<file path="src/rtl/hexseg_pkg.sv">
// hexseg_pkg
// Shared constants for the hex 7-segment scanner.
//   SEG_OFF        : all segments dark (active-low pins)
//   HEX_SEG_TABLE  : active-high {g,f,e,d,c,b,a} pattern for hex digits 0..F
//   hex2seg()      : nibble -> active-high segment pattern
package hexseg_pkg;

  localparam logic [6:0] SEG_OFF = 7'h7F;

  localparam logic [6:0] HEX_SEG_TABLE [16] = '{
    7'h3F, 7'h06, 7'h5B, 7'h4F, 7'h66, 7'h6D, 7'h7D, 7'h07,
    7'h7F, 7'h6F, 7'h77, 7'h7C, 7'h39, 7'h5E, 7'h79, 7'h71
  };

  function automatic logic [6:0] hex2seg(input logic [3:0] nibble);
    return HEX_SEG_TABLE[nibble];
  endfunction

endpackage

</file>
<file path="src/rtl/hexseg_lzmask.sv">
// hexseg_lzmask
// Combinational leading-zero detector for a packed hex word.
// Ports:
//   value   in  4*NUM_DIGITS  packed hex word, digit 0 rightmost
//   lz_mask out NUM_DIGITS    1 = digit is a leading zero (it and every
//                             higher digit are 0); digit 0 is never flagged
module hexseg_lzmask #(
  parameter int NUM_DIGITS = 4
) (
  input  logic [4*NUM_DIGITS-1:0] value,
  output logic [NUM_DIGITS-1:0]   lz_mask
);

  logic zero_run;

  // Walk from the most significant digit downwards; the run of zeros stays
  // true only while every digit seen so far is zero.
  always_comb begin
    lz_mask  = '0;
    zero_run = 1'b1;
    for (int i = NUM_DIGITS - 1; i >= 0; i--) begin
      zero_run = zero_run & (value[4*i +: 4] == 4'h0);
      if (i != 0) lz_mask[i] = zero_run;
    end
  end

endmodule

</file>
<file path="src/rtl/hexseg_scan.sv">
// hexseg_scan
// Time-multiplexed driver for an N-digit common-anode hex 7-segment display.
// Each digit gets a slot of SCAN_DIV cycles; the first DEAD cycles of a slot
// keep every anode off to avoid ghosting. New data is captured into a pending
// register on load and only becomes visible at the frame boundary.
// Optional feature macro: HEXSEG_PWM_EN (adds brightness[3:0] duty control).
// Ports:
//   clk, rst_n   clock, asynchronous active-low reset
//   value        packed hex word (digit i = value[4i+3:4i])
//   load         capture value/blank_mask/dp_mask into pending
//   blank_mask   1 = force digit dark
//   dp_mask      1 = light decimal point of that digit
//   lz_suppress  live enable for leading-zero suppression
//   brightness   (HEXSEG_PWM_EN only) lit cycles per 16-cycle window
//   seg, dp, an  registered active-low display pins
//   frame_tick   one-cycle pulse at the start of each frame
module hexseg_scan
  import hexseg_pkg::*;
#(
  parameter int NUM_DIGITS = 4,
  parameter int SCAN_DIV   = 50000,
  parameter int DEAD       = 16
) (
  input  logic                    clk,
  input  logic                    rst_n,
  input  logic [4*NUM_DIGITS-1:0] value,
  input  logic                    load,
  input  logic [NUM_DIGITS-1:0]   blank_mask,
  input  logic [NUM_DIGITS-1:0]   dp_mask,
  input  logic                    lz_suppress,
`ifdef HEXSEG_PWM_EN
  input  logic [3:0]              brightness,
`endif
  output logic [6:0]              seg,
  output logic                    dp,
  output logic [NUM_DIGITS-1:0]   an,
  output logic                    frame_tick
);

  localparam int CW = $clog2(SCAN_DIV);
  localparam int IW = (NUM_DIGITS > 1) ? $clog2(NUM_DIGITS) : 1;
  localparam logic [CW-1:0] CNT_LAST = CW'(SCAN_DIV - 1);
  localparam logic [CW-1:0] CNT_DEAD = CW'(DEAD);
  localparam logic [IW-1:0] IDX_LAST = IW'(NUM_DIGITS - 1);

  logic [CW-1:0]             cnt_q, cnt_d;
  logic [IW-1:0]             idx_q, idx_d;
  logic [4*NUM_DIGITS-1:0]   pend_value_q, pend_value_d;
  logic [NUM_DIGITS-1:0]     pend_blank_q, pend_blank_d;
  logic [NUM_DIGITS-1:0]     pend_dp_q, pend_dp_d;
  logic [4*NUM_DIGITS-1:0]   act_value_q, act_value_d;
  logic [NUM_DIGITS-1:0]     act_blank_q, act_blank_d;
  logic [NUM_DIGITS-1:0]     act_dp_q, act_dp_d;
  logic [6:0]                seg_q, seg_d;
  logic                      dp_q, dp_d;
  logic [NUM_DIGITS-1:0]     an_q, an_d;
  logic                      frame_tick_q, frame_tick_d;

  logic [NUM_DIGITS-1:0]     lz_mask;
  logic                      slot_wrap;
  logic                      frame_end;
  logic                      pwm_on;
  logic                      digit_dark;

  hexseg_lzmask #(.NUM_DIGITS(NUM_DIGITS)) u_lzmask (
    .value   (act_value_q),
    .lz_mask (lz_mask)
  );

  // Scan position, pending capture and frame-synchronous promotion of the
  // pending data. A load in the boundary cycle is the one promoted.
  always_comb begin
    slot_wrap    = (cnt_q == CNT_LAST);
    frame_end    = slot_wrap && (idx_q == IDX_LAST);
    cnt_d        = slot_wrap ? '0 : cnt_q + 1'b1;
    idx_d        = idx_q;
    if (slot_wrap) idx_d = (idx_q == IDX_LAST) ? '0 : idx_q + 1'b1;

    pend_value_d = pend_value_q;
    pend_blank_d = pend_blank_q;
    pend_dp_d    = pend_dp_q;
    if (load) begin
      pend_value_d = value;
      pend_blank_d = blank_mask;
      pend_dp_d    = dp_mask;
    end

    act_value_d  = act_value_q;
    act_blank_d  = act_blank_q;
    act_dp_d     = act_dp_q;
    if (frame_end) begin
      act_value_d = pend_value_d;
      act_blank_d = pend_blank_d;
      act_dp_d    = pend_dp_d;
    end
    frame_tick_d = frame_end;
  end

  // Pin values for the current scan position; they reach the pins one cycle
  // later through the output registers.
  always_comb begin
`ifdef HEXSEG_PWM_EN
    // Offset into the lit part of the slot never goes negative here because
    // it is only used once the dead time is over.
    pwm_on = (4'(cnt_q - CNT_DEAD) < brightness);
`else
    pwm_on = 1'b1;
`endif
    digit_dark = act_blank_q[idx_q] | (lz_suppress & lz_mask[idx_q]);
    seg_d      = SEG_OFF;
    dp_d       = 1'b1;
    an_d       = '1;
    if ((cnt_q >= CNT_DEAD) && pwm_on) begin
      for (int i = 0; i < NUM_DIGITS; i++) an_d[i] = (IW'(i) != idx_q);
      seg_d = digit_dark ? SEG_OFF : ~hex2seg(act_value_q[idx_q*4 +: 4]);
      dp_d  = ~act_dp_q[idx_q];
    end
  end

  always_ff @(posedge clk or negedge rst_n) begin
    if (!rst_n) begin
      cnt_q        <= '0;
      idx_q        <= '0;
      pend_value_q <= '0;
      pend_blank_q <= '0;
      pend_dp_q    <= '0;
      act_value_q  <= '0;
      act_blank_q  <= '0;
      act_dp_q     <= '0;
      seg_q        <= SEG_OFF;
      dp_q         <= 1'b1;
      an_q         <= '1;
      frame_tick_q <= 1'b0;
    end else begin
      cnt_q        <= cnt_d;
      idx_q        <= idx_d;
      pend_value_q <= pend_value_d;
      pend_blank_q <= pend_blank_d;
      pend_dp_q    <= pend_dp_d;
      act_value_q  <= act_value_d;
      act_blank_q  <= act_blank_d;
      act_dp_q     <= act_dp_d;
      seg_q        <= seg_d;
      dp_q         <= dp_d;
      an_q         <= an_d;
      frame_tick_q <= frame_tick_d;
    end
  end

  assign seg        = seg_q;
  assign dp         = dp_q;
  assign an         = an_q;
  assign frame_tick = frame_tick_q;

endmodule

</file>
<file path="config.mk">
export PLATFORM = asap7
export DESIGN_NAME = hexseg_scan
export DESIGN_NICKNAME = d
export VERILOG_FILES = /design/src/rtl/hexseg_pkg.sv /design/src/rtl/hexseg_lzmask.sv /design/src/rtl/hexseg_scan.sv
export SDC_FILE = /design/constraint.sdc
export NUM_CORES = 1
export LEC_CHECK = 0
export BUFFER_PORTS_ARGS = -buffer_cell BUFx3_ASAP7_75t_R
export CAP_MARGIN = 20
export CORE_AREA = 1 1 11 13.2
export CORNER = BC
export CTS_CLUSTER_DIAMETER = 20
export DETAILED_ROUTE_END_ITERATION = 10
export DIE_AREA = 0 0 12 14.2
export PLACE_DENSITY = 0.68
export SLEW_MARGIN = 10
export SYNTH_ARGS = -nofsm -noshare
export SYNTH_HDL_FRONTEND = slang
export SYNTH_SLANG_ARGS = --single-unit
</file>
<file path="constraint.sdc">
# times in ps, capacitances in fF
create_clock -name clk -period 600 [get_ports clk]
set_input_delay 0 -clock clk [delete_from_list [all_inputs] [get_ports clk]]
set_output_delay 0 -clock clk [all_outputs]
set_load 2 [all_outputs]
</file>
-- Word-level counts from Yosys, hierarchy flattened
Memory sizes are Yosys's and may differ from the RTL's.
Index checks and enable logic that the tools add are counted.
- output and inout port bits: 13
- latch bits: 0
- memories: 1
- flip-flop bits (word level): 79
- input bits: 28
- memory bits (writable): 0
- bits in read-only memories: 112
- logic and storage cells: 53
- memory list (memory ; depth ; width ; rd ports ; clocked after memory_dff ; wr ports ; line ; RTL):
    (no name shown) ; 16 ; 7 ; 1 ; 0 ; 0 ; hexseg_pkg.sv:16 ; return HEX_SEG_TABLE[nibble];
- divide/modulo/power cells: 0
- reduce and logical (&&, ||, !) cells: 5
- eq/ne operators: 5
- $add $sub $neg: 2
- muxes and demuxes: 17
- shift-type cells: 1
- $lt $le $gt $ge: 3
- multipliers: 0
- bitwise logic cells: 7
- operators with widths (operator ; count):
    2-to-1 mux 16 bit ; 2
    2-to-1 mux 7 bit ; 4
    adder 16 x 1 -> 16 bit (second input constant) ; 1
    == test 16 bit (second input constant) ; 1
    greater-or-equal comparator 16 x 5 -> 1 bit (second input constant) ; 1
    variable part select 16 x 5 -> 4 bit ; 1
    logical NOT 4 bit ; 3
    2-to-1 mux 4 bit ; 3
    inverter 7 bit ; 1
    binary-select mux 1 bit (select 2 bit) ; 3
    greater-or-equal comparator 5 bit (second input constant) ; 1
    inverter 4 -> 5 bit ; 1
    2-to-1 mux 1 bit ; 4
    inequality test 2 bit (first input constant) ; 2
    bitwise AND 1 bit ; 3
    less-than comparator 2 x 3 -> 1 bit (second input constant) ; 1
    adder 2 x 1 -> 2 bit (second input constant) ; 1
    == test 2 bit (second input constant) ; 1
    2-to-1 mux 2 bit ; 1
    inequality test 1 x 2 -> 1 bit (first input constant) ; 1
    nonzero test 2 bit ; 1
    logical AND 1 bit ; 1
    inverter 1 bit ; 1
    OR 1 bit ; 1

-- Longest topological paths before layout
Gate-level depths: netlist of the first run.
- word-level depth: 9
- gate-level depth with buffers: 7
- depth with buffers taken out: 5

-- Hierarchy
From an unflattened synthesis of the first run, not the netlist that was laid out.
- cell total of the unflattened synthesis: 374
- area, all modules: 59.282 um^2
- modules (own cells, without submodules) (module ; seq. area each (um^2) ; area each (um^2) ; cells each ; instances):
    hexseg_scan ; 29.947 ; 58.568 ; 366 ; 1
    hexseg_lzmask ; 0.000 ; 0.714 ; 8 ; 1

-- Worst setup path before layout of the first run
OpenSTA, ideal clock, no wires.
- kind: reg2reg
- start: reg cnt_q[0]
- end: reg cnt_q[15]
- required time: 585.4 ps
- stages on the path, launching flop included: 7
- period minus slack after synthesis: 217.5 ps
- buffers on the path: 1
- arrival: 202.9 ps
- path slack: 382.5 ps
- library setup time: 14.6 ps
- cells stage by stage: DFFASRHQNx1 OR4x1 BUFx6f OR5x1 OR3x1 XOR2x2 AND2x4
- longest elaborated chain between the ends: 2
- elaborated cells between the ends (all ways): 3
- classes of those cells: 1 x add/sub; 1 x eq/ne; 1 x mux
- RTL lines (item ; line ; RTL):
    start: declaration ; hexseg_scan.sv:46 ; logic [CW-1:0] cnt_q, cnt_d;
    start signal: assignment ; hexseg_scan.sv:135 ; cnt_q <= cnt_d;
    adder 16 x 1 -> 16 bit / == test 16 bit (equally long branches) ; hexseg_scan.sv:75, hexseg_scan.sv:73 ;
    2-to-1 mux 16 bit (*) ; hexseg_scan.sv:75 ; cnt_d = slot_wrap ? '0 : cnt_q + 1'b1;
    net cnt_d[15] ; hexseg_scan.sv:46 ;
The timed path passes the listed nets; every way through them passes the cells marked *.
A chain may end at the register's enable or synchronous reset.

-- Final worst setup path of the first run
- start: reg idx_q[0]
- end: reg act_value_q[4]
- longest elaborated chain between the ends: 2
- RTL lines (item ; line ; RTL):
    start: declaration ; hexseg_scan.sv:47 ; logic [IW-1:0] idx_q, idx_d;
    start signal: assignment ; hexseg_scan.sv:136 ; idx_q <= idx_d;
    == test 2 bit ; hexseg_scan.sv:74 ; frame_end = slot_wrap && (idx_q == IDX_LAST);
    logical AND 1 bit ; hexseg_scan.sv:74 ;
    end signal: assignment ; hexseg_scan.sv:140 ; act_value_q <= act_value_d;
    end: declaration ; hexseg_scan.sv:51 ; logic [4*NUM_DIGITS-1:0] act_value_q, act_value_d;
Every way passes these cells.

==> results of run 1 <==
registers in the layout, summed over array words and instances (netlist names), 2 cells and up:
name,cells
act_value_q,16
cnt_q,16
pend_value_q,16
seg,7
act_blank_q,4
act_dp_q,4
an,4
pend_blank_q,4
pend_dp_q,4
idx_q,2
layer usage:
metal / wire length, um / vias to the layer above / global-route usage (%)
M1: - / 1512 / -
M2: 377 / 2155 / 16.2
M3: 492 / 142 / 15.2
M4: 57 / 25 / 1.88
M5: 33 / 0 / 2.96
M6: 0 / 0 / 0
M7: 0 / - / 0
how the worst max path moves through the flow:
stage,start,to,slack (ps),depth (start not counted)
2_1_floorplan,cnt_q[0],cnt_q[15],383,6
3_3_place_gp,idx_q[0],seg[3],344,5
3_5_place_dp,idx_q[0],act_value_q[4],339,5
4_1_cts,idx_q[0],act_value_q[4],336,5
5_1_grt,idx_q[0],act_value_q[4],320,5
6_report,idx_q[0],act_value_q[4],329,5
area by class of cell:
type                       count  area (sq um)
tie                           79          3.46
clock buffer                  13          1.74
clock inverter                 3         0.248
tap                           88          2.57
sequential                    79          29.9
multi-input combinational    220          23.8
fill                         603          44.5
timing repair buffer         136          10.8
inverter                      23          1.02
worst register-to-register path: cells and delay by family (launching register included):
family / cells / stage delay (ps)
AOI/OAI and AO/OA: 1 / 18
buffers and inverters: 1 / 40
DFF: 1 / 89
and+or+nand+nor: 3 / 111
cells by family (layout without fill, tap and decap cells):
logic type,Yosys count,in the layout,share of synthesized area [%]
compound gates,96,96,20.8
xor+xnor,9,9,2.56
fa+ha+maj,1,1,0.233
buf+inv,40,175,4.65
flops,79,79,53.1
other cells,1,79,0.0776
simple gates,114,114,18.6
metrics by stage:
stage	instances	hold slack, ps	area, sq um
4_1_cts	640	0.0630	73.5
2_1_floorplan	418	-25.8	59.8
6_report	641	1.52	73.5
5_1_grt	641	0.228	73.5
3_5_place_dp	532	16.4	64.8
3_3_place_gp	531	16.6	64.4
power groups by stage:
stage / combinational [mW] / sequential, mW / clock, mW
3_5_place_dp: 0.0284 / 0.144 / 0
2_1_floorplan: 0.0170 / 0.143 / 0
6_report: 0.0446 / 0.140 / 0.147
4_1_cts: 0.0438 / 0.140 / 0.148
5_1_grt: 0.0470 / 0.140 / 0.153
3_3_place_gp: 0.0273 / 0.144 / 0
timing repair:
item,4_1_cts,5_1_grt
hold buffers,92,1
setup buffers,0,0
endpoints found under the hold margin,83,1
gates resized for setup,0,0
layout by cell type (no fill, tap or decap), types with 2 or more instances in the layout:
master and n:
AND2x2 14, AO21x1 7, NAND2x1 55, XOR2x2 7, AND3x1 6, BUFx4 9, OA211x2 7, BUFx8 2
DFFASRHQNx1 79, AOI211x1 6, INVx1 22, BUFx2 93, OR4x1 5, AO221x1 4, OR5x1 4, AO211x2 8
OR3x1 11, BUFx12 2, NOR2x1 3, AOI22x1 2, INVx3 2, BUFx3 42, AND4x1 5, TIEHIx1 79
AND5x1 4, OA21x2 52, XNOR2x2 2, OAI21x1 7, OR2x2 5, AOI21x1 2
==> impl_metrics.toml, run 1 <==
[hold_path]
hp-start = "value[14]"
hold_path_class = "input pin to register"
min_path_cells = 5
min_to = "pend_value_q[14]"

[yosys]
synth_top_cells_by_count = "DFFASRHQNx1 (79), NAND2x1 (55), OA21x2 (52)"
yosysTopAreaCell = "DFFASRHQNx1"
async_reset_ff_share_pct = 100
netlist_top_cells_area = "DFFASRHQNx1 (53%), OA21x2 (9.4%), NAND2x1 (8.5%)"
synth.avg_cell_area_sq_um = 0.166
synth_top_area_share_pct = 53.1
ys_ff_latch = 79
synth_cell_type_count = 33
yosysMostFrequentCell = "DFFASRHQNx1"
synth_cells = 340
synthesis.area_sq_um = 56.4
synthFlopType = "DFFASRHQNx1"
ys_seq_area_share_pct = 53.1
ys_warn_count = 1

[global_routing]
grt_overflow = 0
grt.total_usage_pct = 7.41
grt_pass1_vias = 3760
grt_max_degree = 49
grt_pass1_wl_um = 1670

[place]
gp_congestion = 0.516
port_buffers = 40
pre_cts_ws_ps = 339
dp_hpwl_um = 643

[sta]
timing.final.crit_share_pct = 45.1
setup_viol = 0
finalHoldViolCount = 0
fin_worst_skew_ps = 3.02
period_needed_ps = 271
rsz0062_at_grt = "false"
finalMaxSlewViolations = 0
fin_ws_ps = 329
fmax_mhz = 3690
slew_headroom_pct = 60.7
tns_ps = 0
tightest_slew_ps = 126

[route]
antenna_left = 0
dr.pass1.iters = 4
vias = 3834
drc_errors = 0
drt-initial-drc-count = 49
wire_per_inst_um = 1.50
drt_wl_total_um = 961
via_per_inst = 5.98

[final_layout]
drive_gt1_share_pct = 45.4
antenna_cells = 0
final_core_util_pct = 62.3
area_growth_pct = 30.4
fin_nets = 576

[pwr]
p_per_area_nw_per_um2 = 4510
power_frac_comb_pct = 13.5
ir_worst_vdd_mv = 1.51
power_leakage_nw = 37.5
switching_share_pct = 28.3
intPower_mw = 0.237
clock_power_share_pct = 44.4
p_switching_mw = 0.0939
seq_power_share_pct = 42.2
total_power_mw = 0.331

[setup_path]
cp-end-kind = "register"
reg2reg_to = "act_value_q[4]"
worstPathCellList = "OR2x2 -> OR5x1 -> BUFx3 -> NAND2x1 -> OA21x2"
crit_slowest_cell = "DFFASRHQNx1"
required_ps = 635
startpoint_type = "register"
r2r_setup_slack_ps = 329
crit_type = "register to register"
reg2reg_from = "idx_q[0]"
crit_path_max_incr_delay_ps = 89
crit_path_max_fanout = 48
arrival_ps = 305
rr_worst_depth = 5
path_buf_inv = 1
crit_family = "simple AND/OR/NAND/NOR gates"

[clocking]
clk_pin_slew_ps = 19
cts.sinks = 79
cts_buffer_depth = 2
cts_htree_levels = 3
cts-buffers-inserted = 9
clk_latency_ps = 47
cts_tree = "built"
root_buffer = "BUFx4"

[status]
status = "complete, no violations"

[floorplan]
dieArea_sq_um = 170
die_w_um = 12
die_h_um = 14.2
start_util_pct = 47.8
core_region_area_sq_um = 118
std_cell_rows = 44
num_io_pins = 41

[run]
maxCapViolCount = 0
(Power assumes the default switching activity.)
==> inputs of run 2 (changes only) <==
--- a/config.mk
+++ b/config.mk
@@ -5,14 +5,15 @@
 export SDC_FILE = /design/constraint.sdc
 export NUM_CORES = 1
 export LEC_CHECK = 0
+export ABC_AREA = 1
 export BUFFER_PORTS_ARGS = -buffer_cell BUFx3_ASAP7_75t_R
 export CAP_MARGIN = 20
-export CORE_AREA = 1 1 11 13.2
+export CORE_AREA = 1 1 11.8 14.2
 export CORNER = BC
 export CTS_CLUSTER_DIAMETER = 20
 export DETAILED_ROUTE_END_ITERATION = 10
-export DIE_AREA = 0 0 12 14.2
-export PLACE_DENSITY = 0.68
+export DIE_AREA = 0 0 12.8 15.2
+export PLACE_DENSITY = 0.7
 export SLEW_MARGIN = 10
 export SYNTH_ARGS = -nofsm -noshare
 export SYNTH_HDL_FRONTEND = slang
==> constraint.sdc (replaced) <==
# times in ps, capacitances in fF
create_clock -name clk -period 220 [get_ports clk]
set_input_delay 0 -clock clk [delete_from_list [all_inputs] [get_ports clk]]
set_output_delay 0 -clock clk [all_outputs]
set_load 2 [all_outputs]
==> impl_metrics.toml, run 2 <==
[clocking]
clk_latency_ps = 47
cts_buffer_depth = 2
cts_htree_levels = 3
cts.sinks = 79
post-cts-setup-buffer-count = 0
clk_pin_slew_ps = 19
root_buffer = "BUFx4"
cts-buffers-inserted = 9
cts_tree = "built"

[yosys]
ys_seq_area_share_pct = 45.6
yosysMostFrequentCell = "DFFASRHQNx1"
ys_ff_latch = 79
async_reset_ff_share_pct = 100
synth.avg_cell_area_sq_um = 0.147
synthFlopType = "DFFASRHQNx1"
yosysTopAreaCell = "DFFASRHQNx1"
synth_top_area_share_pct = 45.6
synthesis.area_sq_um = 65.7
synth_top_cells_by_count = "DFFASRHQNx1 (79), NAND2x1 (70), NOR2x1 (63)"
ys_warn_count = 1
synth_cell_type_count = 28
synth_cells = 447
netlist_top_cells_area = "DFFASRHQNx1 (46%), NAND2x1 (9.3%), NOR2x1 (8.4%)"

[route]
drt_wl_total_um = 1070
wire_per_inst_um = 1.43
antenna_left = 0
drc_errors = 0
via_per_inst = 5.49
vias = 4121
drt-initial-drc-count = 125
dr.pass1.iters = 4

[final_layout]
final_cell_mix = "BUFx2 (80), DFFASRHQNx1 (79), TIEHIx1 (79), NAND2x1 (70), NOR2x1 (63)"
area_growth_pct = 24.7
final_common_cell = "BUFx2"
drive_gt1_share_pct = 28.6
reg_top3 = "act_value_q x16, cnt_q x16, pend_value_q x16"
antenna_cells = 0
fin_nets = 677
finalNonFillerCells = 750
final_core_util_pct = 58.8
nFillCells = 778
fin_area_sq_um = 82.0

[place]
pre_cts_ws_ps = 11.3
dpl-instance-area_sq_um = 74.8
dp_hpwl_um = 801
post-place-cells = 658
gp_congestion = 0.551
port_buffers = 40

[sta]
slew_headroom_pct = 64.5
timing.final.crit_share_pct = 95.9
hold_ws_ps = -0.674
rsz0062_at_grt = "false"
fin_ws_ps = 9.02
finalHoldViolCount = 1
finalMaxSlewViolations = 0
fin_worst_skew_ps = 3.26
tightest_slew_ps = 113
setup_viol = 0
period_needed_ps = 211
tns_ps = 0
fmax_mhz = 4740

[floorplan]
num_io_pins = 41
start_util_pct = 47.2
std_cell_rows = 48
die_w_um = 12.8
core_region_area_sq_um = 139
die_h_um = 15.2
dieArea_sq_um = 195

[status]
failed_checks = "hold timing"
status = "finished with violations"

[pwr]
switching_share_pct = 28.7
total_power_mw = 0.883
ir_worst_vdd_mv = 3.83
seq_power_share_pct = 49.3
intPower_mw = 0.630
power_frac_comb_pct = 12.8
p_per_area_nw_per_um2 = 10800
power_leakage_nw = 43.7
p_switching_mw = 0.254
clock_power_share_pct = 38.0

[setup_path]
crit_type = "register to register"
startpoint_type = "register"
crit_path_max_fanout = 7
arrival_ps = 244
cp-end-kind = "register"
required_ps = 253

[hold_path]
hold_path_class = "input pin to async pin"

[global_routing]
grt_max_degree = 50
grt_pass1_vias = 4224
grt_pass1_wl_um = 1900
grt_overflow = 0
grt.total_usage_pct = 7.40

[run]
maxCapViolCount = 0
run 2: cell count changes in the layout (fill, tap and decap cells not counted), moves of 11 or more:
cell | before | now
NOR2x1 | 3 | 63
OA21x2 | 52 | 6
OAI21x1 | 7 | 43
INVx1 | 22 | 51
NAND3x1 | 1 | 28
AO21x1 | 7 | 27
NAND2x1 | 55 | 70
BUFx2 | 93 | 80
AOI21x1 | 2 | 14
BUFx3 | 42 | 54
OR3x1 | 11 | 0
run 2: layout make-up:
| cell class | instances | area, sq um | share of cell area [%] |
|---|---|---|---|
| multi-input cells | 291 | 30.9 | 37.7 |
| flip-flops and latches | 79 | 29.9 | 36.5 |
| repair buffers | 133 | 10.7 | 13.1 |
| tie cells | 79 | 3.46 | 4.22 |
| well taps | 96 | 2.80 | 3.42 |
| inverters | 56 | 2.62 | 3.20 |
| clock buffers | 14 | 1.39 | 1.69 |
| clock inverters | 2 | 0.175 | 0.213 |
run 2: routing by layer:
| metal | GRT usage (%) | routed length [um] | vias to the layer above |
|---|---|---|---|
| M7 | 0 | 0 | - |
| M6 | 0 | 0 | 0 |
| M5 | 2.68 | 33 | 0 |
| M4 | 1.71 | 65 | 29 |
| M3 | 15.6 | 561 | 125 |
| M2 | 16.1 | 412 | 2239 |
| M1 | - | - | 1728 |
run 2: cells by family after synthesis:
kind of cell,after synthesis,share of synthesized area (%)
simple gates,189,29.5
compound gates,93,15.3
flops,79,45.6
buf+inv,76,7.37
xor+xnor,9,2.20
other cells,1,0.0666
run 2: power by group through the flow:
stage          logic, mW  clock network, mW  registers [mW]
2_1_floorplan     0.0469                  0           0.446
3_3_place_gp      0.0747                  0           0.447
3_5_place_dp      0.0755                  0           0.447
4_1_cts            0.111              0.337           0.435
5_1_grt            0.120              0.354           0.435
6_report           0.113              0.335           0.435
run 2: final timing paths:
path,from,end,slack [ps],cells past startpoint
setup / recovery,idx_q[1],seg[3],9,8
setup reg to reg,idx_q[1],seg[3],9,8
hold reg to reg,cnt_q[0],cnt_q[0],37,0
max in group asynchronous,rst_n,an[1],149,5
hold / removal,rst_n,frame_tick,-0.7,5
min in group clk,value[15],pend_value_q[15],2,5
run 2: worst max-delay path, stage by stage, from the launching register on:
cell         delay [ps]
DFFASRHQNx1          56
BUFx3                26
INVx2                19
OAI21x1              15
NAND2x2              18
NAND2x1              18
AOI21x1              18
OAI21x1              14
NAND2x2              10
run 2: timing repair:
item / CTS / global route
hold buffers: 76 / 0
gates resized for setup: 0 / 1
setup endpoints to repair: 0 / 1
endpoints found under the hold margin: 81 / 0
==> inputs of run 3 (changes only) <==
--- a/config.mk
+++ b/config.mk
@@ -14,6 +14,7 @@
 export DETAILED_ROUTE_END_ITERATION = 10
 export DIE_AREA = 0 0 12.8 15.2
 export PLACE_DENSITY = 0.7
+export SETUP_SLACK_MARGIN = 20.0
 export SLEW_MARGIN = 10
 export SYNTH_ARGS = -nofsm -noshare
 export SYNTH_HDL_FRONTEND = slang
==> impl_metrics.toml, run 3 (synthesis gave the netlist of run 2 again) <==
[floorplan]
std_cell_rows = 48
core_region_area_sq_um = 139
die_h_um = 15.2
die_w_um = 12.8
dieArea_sq_um = 195
start_util_pct = 47.2
num_io_pins = 41

[clocking]
cts_htree_levels = 3
root_buffer = "BUFx4"
cts_buffer_depth = 2
cts_tree = "built"
cts-buffers-inserted = 9
clk_latency_ps = 47
cts.sinks = 79
clk_pin_slew_ps = 18

[sta]
fin_worst_skew_ps = 3.25
tns_ps = 0
finalHoldViolCount = 2
finalMaxSlewViolations = 0
slew_headroom_pct = 64.5
tightest_slew_ps = 114
hold_ws_ps = -1.33
rsz0062_at_grt = "true"
fmax_mhz = 5110
period_needed_ps = 196
timing.final.crit_share_pct = 88.9
setup_viol = 0

[run]
maxCapViolCount = 0

[setup_path]
startpoint_type = "register"
worstPathCellList = "BUFx6f -> BUFx12f -> NOR2x2 -> INVx1 -> AOI21x1 -> NOR2x2 -> NAND2x2 -> AOI21x1 -> OAI21x1 -> NAND2x2"
cp-end-kind = "register"
path_buf_inv = 3
crit_family = "simple AND/OR/NAND/NOR gates"
required_ps = 253
crit_path_max_fanout = 9
arrival_ps = 229
crit_type = "register to register"
crit_path_max_incr_delay_ps = 46
crit_slowest_cell = "DFFASRHQNx1"

[route]
dr.pass1.iters = 3
vias = 4185
wl_m2_um = 418
drc_errors = 0
via_per_inst = 5.46
drt-initial-drc-count = 136
wire_per_inst_um = 1.43
drt_wl_total_um = 1090
m3_wirelength_um = 576
antenna_left = 0
route.m4.wl_um = 65

[global_routing]
grt_pass1_vias = 4238
grt_pass1_wl_um = 1910
grt_max_degree = 50
grt.total_usage_pct = 7.45
grt_overflow = 0

[place]
gp_congestion = 0.551
dp_hpwl_um = 801
post-place-cells = 658
port_buffers = 40

[final_layout]
antenna_cells = 0
drive_gt1_share_pct = 31.6
final_cell_mix = "BUFx2 (80), DFFASRHQNx1 (79), TIEHIx1 (79), BUFx3 (68), NAND2x1 (66)"
fin_nets = 694
final_common_cell = "BUFx2"
finalNonFillerCells = 767
final_core_util_pct = 60.4
reg_top3 = "act_value_q x16, cnt_q x16, pend_value_q x16"
area_growth_pct = 28.1

[pwr]
p_per_area_nw_per_um2 = 10500
power_leakage_nw = 47.0
ir_worst_vdd_mv = 3.83

[status]
failed_checks = "hold timing"
status = "finished with violations"

[hold_path]
hold_path_class = "input pin to async pin"
-- run 3: routing by layer --
layer | track usage [%] | vias up | part of all wire, %
M1 | - | 1762 | -
M6 | 0 | 0 | 0
M2 | 16.2 | 2260 | 38
M5 | 2.68 | 0 | 3.0
M7 | 0 | - | 0
M3 | 15.7 | 134 | 53
M4 | 1.71 | 29 | 5.9
-- run 3: worst min-delay path, delay by kind of cell --
kind	cells	cell delay, ps
buffers and inverters	5	69
-- run 3: path summary, 6_finish.rpt --
| path | endpoint | cells past startpoint | slack [ps] | start |
|---|---|---|---|---|
| worst max register to register | seg[3] | 10 | 24 | idx_q[0] |
| worst min register to register | cnt_q[0] | 0 | 36 | cnt_q[0] |
| worst max-delay path | seg[3] | 10 | 24 | idx_q[0] |
| max in group asynchronous | an[1] | 5 | 149 | rst_n |
| worst min-delay path | frame_tick | 5 | -1 | rst_n |
| min in group clk | pend_value_q[15] | 5 | 2 | value[15] |
-- run 3: area by class of cell --
cell class / count / area (sq um)
Clock buffer: 14 / 1.39
Inverter: 56 / 2.65
Sequential cell: 79 / 29.9
Multi-Input combinational cell: 291 / 31.3
Timing Repair Buffer: 150 / 12.5
Tap cell: 96 / 2.80
Fill cell: 766 / 55.1
Tie cell: 79 / 3.46
Clock inverter: 2 / 0.175
-- run 3: timing repair --
action,CTS,global route
endpoints found under the setup margin,7,26
hold endpoints to repair,81,0
pin swaps,0,7
resized for setup,3,9
setup buffers,2,15
hold buffers,76,0
-- run 3: through the flow --
step	setup WS, ps	total power, mW	instance area [sq um]	hold slack, ps
floorplan	25.4	0.493	69.1	-25.8
global placement	14.3	0.522	74.8	14.4
detailed placement	11.3	0.523	74.8	14.4
CTS	17.9	0.884	82.3	1.14
global route	17.1	0.909	84.1	0.0243
finish	24.4	0.882	84.1	-1.33
-- run 3: power by group --
part	switching, mW	internal [mW]
logic	0.0582	0.0543
clock network	0.188	0.147
registers	0.00705	0.428
total	0.253	0.630
